<file path="src/rtl/id_stage.sv">
// Instruction decode stage: register file, control decode, load-use hazard
// detection, branch squash, and the ID/EX pipeline register.
module id_stage #(
    parameter int DATA_W = 32,
    parameter int NREG   = 32
) (
    input  logic              CLK,
    input  logic              RST,
    input  logic [31:0]       IF_ID_INSTR,
    input  logic [DATA_W-1:0] IF_ID_NPC,
    input  logic              BRANCH,
    input  logic              WB_REGWRITE,
    input  logic [4:0]        WB_WRITE_REG,
    input  logic [DATA_W-1:0] WB_WRITE_DATA,
    output logic              PC_WRITE,
    output logic              IFIDWrite,
    output logic [DATA_W-1:0] ID_EX_NPC,
    output logic [DATA_W-1:0] ID_EX_RS_DATA,
    output logic [DATA_W-1:0] ID_EX_RT_DATA,
    output logic [DATA_W-1:0] ID_EX_IMM,
    output logic [4:0]        ID_EX_RS,
    output logic [4:0]        ID_EX_RT,
    output logic [4:0]        ID_EX_RD,
    output logic              ID_EX_REGDST,
    output logic              ID_EX_ALUSRC,
    output logic              ID_EX_MEMREAD,
    output logic              ID_EX_MEMWRITE,
    output logic              ID_EX_MEMTOREG,
    output logic              ID_EX_REGWRITE,
    output logic              ID_EX_BRANCH,
    output logic [1:0]        ID_EX_ALUOP
);

    localparam logic [5:0] OP_RTYPE = 6'h00;
    localparam logic [5:0] OP_LW    = 6'h23;
    localparam logic [5:0] OP_SW    = 6'h2B;
    localparam logic [5:0] OP_BEQ   = 6'h04;
    localparam logic [5:0] OP_ADDI  = 6'h08;

    // Control vector: {RegDst, ALUSrc, MemRead, MemWrite, MemtoReg, RegWrite, Branch, ALUOp[1:0]}
    localparam logic [8:0] CTRL_RTYPE = 9'b1_0_0_0_0_1_0_10;
    localparam logic [8:0] CTRL_LW    = 9'b0_1_1_0_1_1_0_00;
    localparam logic [8:0] CTRL_SW    = 9'b0_1_0_1_0_0_0_00;
    localparam logic [8:0] CTRL_BEQ   = 9'b0_0_0_0_0_0_1_01;
    localparam logic [8:0] CTRL_ADDI  = 9'b0_1_0_0_0_1_0_00;
    localparam logic [8:0] CTRL_NONE  = 9'b0;

    function automatic logic signed [DATA_W-1:0] sign_ext16(input logic signed [15:0] v);
        return DATA_W'(v);
    endfunction

    logic [DATA_W-1:0] rf [NREG];
    logic              sq;
    logic [8:0]        ctrl_p1;

    logic [5:0]               opcode_p0;
    logic [4:0]               rs_p0, rt_p0, rd_p0;
    logic [8:0]               ctrl_p0;
    logic                     known_p0;
    logic                     rt_used_p0;
    logic                     stall_p0;
    logic                     bubble_p0;
    logic [DATA_W-1:0]        rs_data_p0, rt_data_p0;
    logic signed [DATA_W-1:0] imm_p0;

    assign opcode_p0 = IF_ID_INSTR[31:26];
    assign rs_p0     = IF_ID_INSTR[25:21];
    assign rt_p0     = IF_ID_INSTR[20:16];
    assign rd_p0     = IF_ID_INSTR[15:11];
    assign imm_p0    = sign_ext16(IF_ID_INSTR[15:0]);

    always_comb begin
        ctrl_p0  = CTRL_NONE;
        known_p0 = 1'b1;
        case (opcode_p0)
            OP_RTYPE: ctrl_p0 = CTRL_RTYPE;
            OP_LW:    ctrl_p0 = CTRL_LW;
            OP_SW:    ctrl_p0 = CTRL_SW;
            OP_BEQ:   ctrl_p0 = CTRL_BEQ;
            OP_ADDI:  ctrl_p0 = CTRL_ADDI;
            default:  known_p0 = 1'b0;
        endcase
    end

    // Only these opcodes read rt as a source; lw/addi use it as a destination.
    assign rt_used_p0 = (opcode_p0 == OP_RTYPE) || (opcode_p0 == OP_SW) || (opcode_p0 == OP_BEQ);

    assign stall_p0 = ID_EX_MEMREAD && (ID_EX_RT != 5'd0) &&
                      ((ID_EX_RT == rs_p0) || ((ID_EX_RT == rt_p0) && rt_used_p0));

    assign bubble_p0 = stall_p0 || BRANCH || sq || !known_p0;

    assign PC_WRITE  = !RST || BRANCH || !stall_p0;
    assign IFIDWrite = !RST || BRANCH || !stall_p0;

    // Write-first bypass so a same-cycle write-back is visible to decode.
    always_comb begin
        rs_data_p0 = rf[rs_p0];
        rt_data_p0 = rf[rt_p0];
        if (WB_REGWRITE && WB_WRITE_REG == rs_p0) rs_data_p0 = WB_WRITE_DATA;
        if (WB_REGWRITE && WB_WRITE_REG == rt_p0) rt_data_p0 = WB_WRITE_DATA;
        if (rs_p0 == 5'd0) rs_data_p0 = '0;
        if (rt_p0 == 5'd0) rt_data_p0 = '0;
    end

    always_ff @(posedge CLK) begin
        if (!RST) begin
            for (int i = 0; i < NREG; i++) rf[i] <= '0;
        end else if (WB_REGWRITE && WB_WRITE_REG != 5'd0) begin
            rf[WB_WRITE_REG] <= WB_WRITE_DATA;
        end
    end

    // ID -> EX boundary
    always_ff @(posedge CLK) begin
        if (!RST) begin
            sq            <= 1'b0;
            ctrl_p1       <= CTRL_NONE;
            ID_EX_NPC     <= '0;
            ID_EX_RS_DATA <= '0;
            ID_EX_RT_DATA <= '0;
            ID_EX_IMM     <= '0;
            ID_EX_RS      <= '0;
            ID_EX_RT      <= '0;
            ID_EX_RD      <= '0;
        end else begin
            sq            <= BRANCH;
            ctrl_p1       <= bubble_p0 ? CTRL_NONE : ctrl_p0;
            ID_EX_NPC     <= IF_ID_NPC;
            ID_EX_RS_DATA <= rs_data_p0;
            ID_EX_RT_DATA <= rt_data_p0;
            ID_EX_IMM     <= imm_p0;
            ID_EX_RS      <= rs_p0;
            ID_EX_RT      <= rt_p0;
            ID_EX_RD      <= rd_p0;
        end
    end

    assign {ID_EX_REGDST, ID_EX_ALUSRC, ID_EX_MEMREAD, ID_EX_MEMWRITE,
            ID_EX_MEMTOREG, ID_EX_REGWRITE, ID_EX_BRANCH, ID_EX_ALUOP} = ctrl_p1;

endmodule
</file>
<file path="config.mk">
export PLATFORM = ihp-sg13g2
export DESIGN_NAME = id_stage
export DESIGN_NICKNAME = d
export VERILOG_FILES = /design/src/rtl/id_stage.sv
export SDC_FILE = /design/constraint.sdc
export NUM_CORES = 2
export LEC_CHECK = 0
export ABC_AREA = 1
export BUFFER_PORTS_ARGS = -buffer_cell sg13g2_buf_4
export CORE_MARGIN = 25
export CORE_UTILIZATION = 56
export CTS_CLUSTER_DIAMETER = 60
export DETAILED_ROUTE_END_ITERATION = 12
export PLACE_DENSITY_LB_ADDON = 0.2
export SLEW_MARGIN = 5
export SYNTH_ARGS = -nofsm -noshare
export SYNTH_HDL_FRONTEND = slang
export SYNTH_SLANG_ARGS = --single-unit
</file>
<file path="constraint.sdc">
create_clock -name CLK -period 1.21 [get_ports CLK]
set_clock_uncertainty 0.2 [all_clocks]
set_input_delay 0.121 -clock CLK [delete_from_list [all_inputs] [get_ports CLK]]
set_output_delay 0.121 -clock CLK [all_outputs]
set_load 0.01 [all_outputs]
</file>
## Yosys cells after proc, flatten, opt, wreduce, memory -nomap -nowiden

Memory sizes are Yosys's and may differ from the RTL's. A register that Yosys moved wholly into a read port is not among the register bits.
Cells that the tools add are included.

| word-level totals | value |
|---|---|
| flip-flop bits (word level) | 73 |
| memory bits (writable) | 1024 |
| input bits | 105 |
| output and inout bits | 154 |
| logic and storage cells | 49 |
| memories | 1 |

| cells by class | value |
|---|---|
| equality and inequality tests | 6 |
| mux-type cells | 9 |
| bitwise operators | 1 |
| reductions and logical operators | 25 |

Memory list:

| name | words | bits a word | rd ports | clocked after memory_dff | wr ports | RTL line | source |
|---|---|---|---|---|---|---|---|
| rf | 32 | 32 | 2 | 2 | 32 | 52 | `logic [DATA_W-1:0] rf [NREG];` |

Operators by type and width:

| kind | number |
|---|---|
| $pmux 9 s5 | 1 |
| $mux 32 | 1 |
| $reduce_or 32->1 | 1 |
| $eq 6x6->1 const B | 2 |
| $eq 5x5->1 | 2 |
| $logic_not 5->1 | 2 |
| $reduce_bool 5->1 | 2 |
| $logic_or 1x1->1 | 8 |
| $eq 6x3->1 const B | 1 |
| $eq 6x4->1 const B | 1 |
| $logic_not 6->1 | 1 |
| $mux 1 | 6 |
| $reduce_or 2->1 | 3 |
| $mux 5 | 1 |
| $reduce_or 5->1 | 1 |
| $logic_and 1x1->1 | 4 |
| $logic_not 1->1 | 3 |
| $not 1->1 | 1 |

## Logic depth before layout (Yosys ltp)

| logic depth | value |
|---|---|
| word-level depth | 10 |
| gate-level depth with buffers | 15 |
| gate-level depth less buffers | 12 |

## Worst setup path after synthesis

OpenSTA, ideal clock, no wires.

| timing | value |
|---|---|
| path type | input port to flip-flop |
| start point | input port WB_WRITE_REG[4] |
| end point | memory rf[8][20] |
| library setup time | 0.126 ns |
| arrival | 1.016 ns |
| data required time | 0.884 ns |
| slack | -0.132 ns |
| stages on the path | 12 |
| path buffers | 5 |
| cell sequence | buf_8 -> nor3_2 -> a21oi_2 -> nand2_2 -> buf_8 -> nor2b_2 -> nand2_2 -> buf_8 -> nand2_2 -> buf_16 -> buf_16 -> o21ai_1 |

RTL lines:

| element | RTL line | source |
|---|---|---|
| start, declared | 13 | `input logic [4:0] WB_WRITE_REG,` |
| end, declared | 52 |  |

## Worst setup path after layout

| timing | value |
|---|---|
| start point | input port IF_ID_INSTR[29] |
| end point | output port PC_WRITE |

| on the way | value |
|---|---|
| cells in the longest elaborated chain, start to end | 8 |
| elaborated cells on any way between the ends | 10 |
| classes of those cells | eq/ne: 2; reduce/logical: 8 |

RTL lines:

| element | RTL line | source |
|---|---|---|
| start, declared | 9 | `input logic [31:0] IF_ID_INSTR,` |
| $eq 6x6->1 / $logic_not 6->1 (equally long branches) | 86 | `assign rt_used_p0 = (opcode_p0 == OP_RTYPE) \|\| (opcode_p0 == OP_SW) \|\| (opcode_p0 == OP_BEQ);` |
| $logic_or 1x1->1 | 86 |  |
| $logic_or 1x1->1 (*) | 86 |  |
| $logic_and 1x1->1 (*) | 89 | `((ID_EX_RT == rs_p0) \|\| ((ID_EX_RT == rt_p0) && rt_used_p0));` |
| $logic_or 1x1->1 (*) | 89 |  |
| $logic_and 1x1->1 (*) | 88 | `assign stall_p0 = ID_EX_MEMREAD && (ID_EX_RT != 5'd0) &&` |
| $logic_not 1->1 (*) | 93 | `assign PC_WRITE = !RST \|\| BRANCH \|\| !stall_p0;` |
| $logic_or 1x1->1 (*) | 93 |  |
| end, declared | 15 | `output logic PC_WRITE,` |

Mark *: on every way between the ends. The rest lies on a longest branch, timed or not.

==> out/results.ini <==
[routing]
post_drt_via_cell_ratio = 6.551
drt_pass1_iterations = 5
drc = 0
routed_wl_microns = 423600
avgRoutedWirePerCell_microns = 36.39
ant_nets = 0
drt_iter0_markers = 9182
dr_total_vias = 76250

[clock_tree]
cts_inserted_buffers = 203
path_clk_slew_ps = 30
cts-root-buf = buf_16
h-tree-depth = 5
cts_buffer_depth = 4
clk_latency_ps = 430
cts.sinks = 1121
cts_tree = built

[critical_path]
crit_path_end = PC_WRITE
worst_ep_required_time_ps = 890
r2r_start = ID_EX_RT[4]
worstPathCellList = buf_4 -> dlygate4sd3_1 -> inv_1 -> nand3_1 -> nand2_1 -> nand3_1 -> nand2_2 -> nand3_1 -> buf_4
critical_path_class = in2out
startpoint = IF_ID_INSTR[29]
reg2regPathDepth = 10
start_kind = input port
worstPathMaxFanout = 2
end_kind = output pin
r2r_slack_ps = -250
worstPathArrival_ps = 1480
critical_path.max_stage_delay_ps = 410
worstReg2RegEnd = ctrl_p1[2]
critPathMostFrequentCell = nand3_1
cp_slowest_cell = dlygate4sd3_1

[timing]
setup-violations-final = 252
slew_viol_final = 0
rsz0062_at_grt = true
drv_fanout = 1
holdWs_ps = -46.71
clock.fmax_mhz = 555.0
slew_headroom_pct = 81.85
period_needed_ps = 1802
period_share_pct = 148.9
setup_tns_ps = -13390
tightest_slew_ps = 455.0
hold_viol_final = 1
setup_slack_ps = -591.9

[synth]
synth_mux_area_share_pct = 0.07898
synth_top_area_share_pct = 47.81
synth_ff_type = dfrbpq_1
synth-seq-cells = 1121
syn_avg_cell_area_sq_um = 14.01
synth_area_sq_mm = 0.1149
synth_area_leaders = dfrbpq_1 (48%), nand2_1 (15%), o21ai_1 (14%)
synth_comb_area_leader = compound AO/OA/AOI/OAI gates
yosys_warnings = 1
synthSimpleGateAreaFrac_pct = 18.60
synth_compound_area_share_pct = 22.17
synth_cell_types = 32
synth_top_area_cell = dfrbpq_1
ys_seq_area_share_pct = 47.81
synthXorXnorAreaFrac_pct = 0.2148
syn_inst = 8201
yosys.cell_count.top_type = nand2_1
yosys-top-cells-count = nand2_1 (2381), o21ai_1 (1746), dfrbpq_1 (1121)

[power]
p_leak_nw = 4038
ir_worst_vdd_mv = 20.07
p_per_area_mw_per_mm2 = 608.8

[final_layout]
ff_latch_area_sq_mm = 0.05513
area_growth_syn_to_layout_pct = 42.82
drive_above_1_share_pct = 23.50
multi_input_area_sq_mm = 0.05053
nets = 11690
final_cells = 11640
fill_cells = 7516

[place]
dp_hpwl_microns = 307700
port_buffers = 258
gp_congestion = 0.6290
placed_cells = 11150

[floorplan]
die_x_microns = 502.9
fp.dieArea_sq_mm = 0.2529
n_tap_cell = 0
io_pins = 259
rows = 119
die_h_microns = 502.9
coreArea_sq_mm = 0.2034
initial_core_util_pct = 56.48

[global_routing]
grt_pass1_wl_microns = 579200
grt_use_total_pct = 20.40
antenna_found_initial = 1
grt_max_degree = 17
first_global_vias = 69250
grt_overflow_total = 0

[job]
maxCapViolations = 0

[status]
violations = hold timing, fanout limit, setup timing
status = finished, violations left

[hold_path]
hold_path_class = in2reg

==> kinds of logic (layout without fill, tap and decap cells) <==
family,after synthesis,in the layout
other,1,1122
flip-flops,1121,1121
multiplexers,5,5
AO/OA/AOI/OAI,2748,2748
AND/OR/NAND/NOR,2862,2862
buffers and inverters,1447,3765
XOR/XNOR,17,17
==> power by group <==
part	internal (W)	switching, W	total, W
Combinational	0.00379	0.00589	0.00967
Sequential	0.0508	0.000250	0.0511
Clock	0.0260	0.0132	0.0392
==> worst min path at each step <==
stage,cells after the start,start,to
6_report,6,IF_ID_INSTR[27],ctrl_p1[7]
5_1_grt,6,IF_ID_INSTR[27],ctrl_p1[7]
4_1_cts,8,IF_ID_INSTR[20],ID_EX_RT_DATA[29]
3_5_place_dp,3,IF_ID_NPC[4],ID_EX_NPC[4]
3_3_place_gp,3,IF_ID_INSTR[3],ID_EX_IMM[3]
2_1_floorplan,2,IF_ID_INSTR[0],ID_EX_IMM[0]
==> sequential cells by signal, summed over array words and instances (netlist names), 6 cells and up <==
name,flops
ID_EX_IMM,11
ID_EX_NPC,32
rf,992
ID_EX_RT_DATA,32
ctrl_p1,6
ID_EX_RS_DATA,32
==> metal layers <==
metal | track usage [%] | wire length (microns)
Metal5 | 0.6526 | 7162
Metal2 | 45.64 | 172600
Metal4 | 3.800 | 59620
Metal3 | 32.91 | 184300
==> what timing repair did <==
item,in CTS,in global routing
gates resized for setup,663,712
setup endpoints to repair,146,671
pin swaps,188,345
hold endpoints to repair,772,5
hold buffers,161,2
setup buffers,64,69
==> per-stage QoR <==
| stage | area (sq um) | hold WS (ps) | utilization, % | power (W) | worst slack, ps |
|---|---|---|---|---|---|
| 2_1_floorplan | 125600 | 4.126 | - | 0.05531 | -125.8 |
| 4_1_cts | 160900 | -16.81 | 79.11 | 0.09819 | -567.6 |
| 3_3_place_gp | 145300 | 68.11 | 71.42 | 0.05921 | -899.9 |
| 5_1_grt | 164100 | -89.44 | 80.67 | 0.1013 | -697.7 |
| 3_5_place_dp | 145400 | 70.82 | 71.47 | 0.05935 | -1098 |
| 6_report | 164100 | -46.71 | 80.67 | 0.09989 | -591.9 |
==> cell usage in the layout, fill, tap and decap left out, drive strengths merged <==
cell / synthesis / routed
nor2b: 18 / 18
nand2b: 15 / 15
a22oi: 284 / 284
nor3: 23 / 23
nor4: 1 / 1
nor2: 199 / 199
and2: 1 / 1
dlygate4sd1: 0 / 1
buf: 791 / 2912
a21o: 7 / 7
a21oi: 711 / 711
inv: 656 / 694
dfrbpq: 1121 / 1121
xor2: 8 / 8
nand2: 2394 / 2394
antennanp: 0 / 1
xnor2: 9 / 9
dlygate4sd2: 0 / 1
mux2: 5 / 5
dlygate4sd3: 0 / 157
nand3: 211 / 211
tiehi: 1 / 1121
o21ai: 1746 / 1746
==> worst max-delay path, delay by kind of cell <==
| family | cells | cell delay (ps) |
|---|---|---|
| simple gates | 5 | 650 |
| buf+inv | 4 | 710 |
==> area by class of cell <==
cell class                      instances  share of cell area (%)
Sequential cell                      1121                   33.60
Inverter                              656                   2.462
Clock inverter                         38                  0.1637
Clock buffer                          219                   5.948
Timing Repair Buffer                 2852                   22.06
Tie cell                             1121                   4.959
Multi-Input combinational cell       5632                   30.80
Antenna cell                            1                0.003318
No activity file was read; power rests on OpenSTA's default activity.
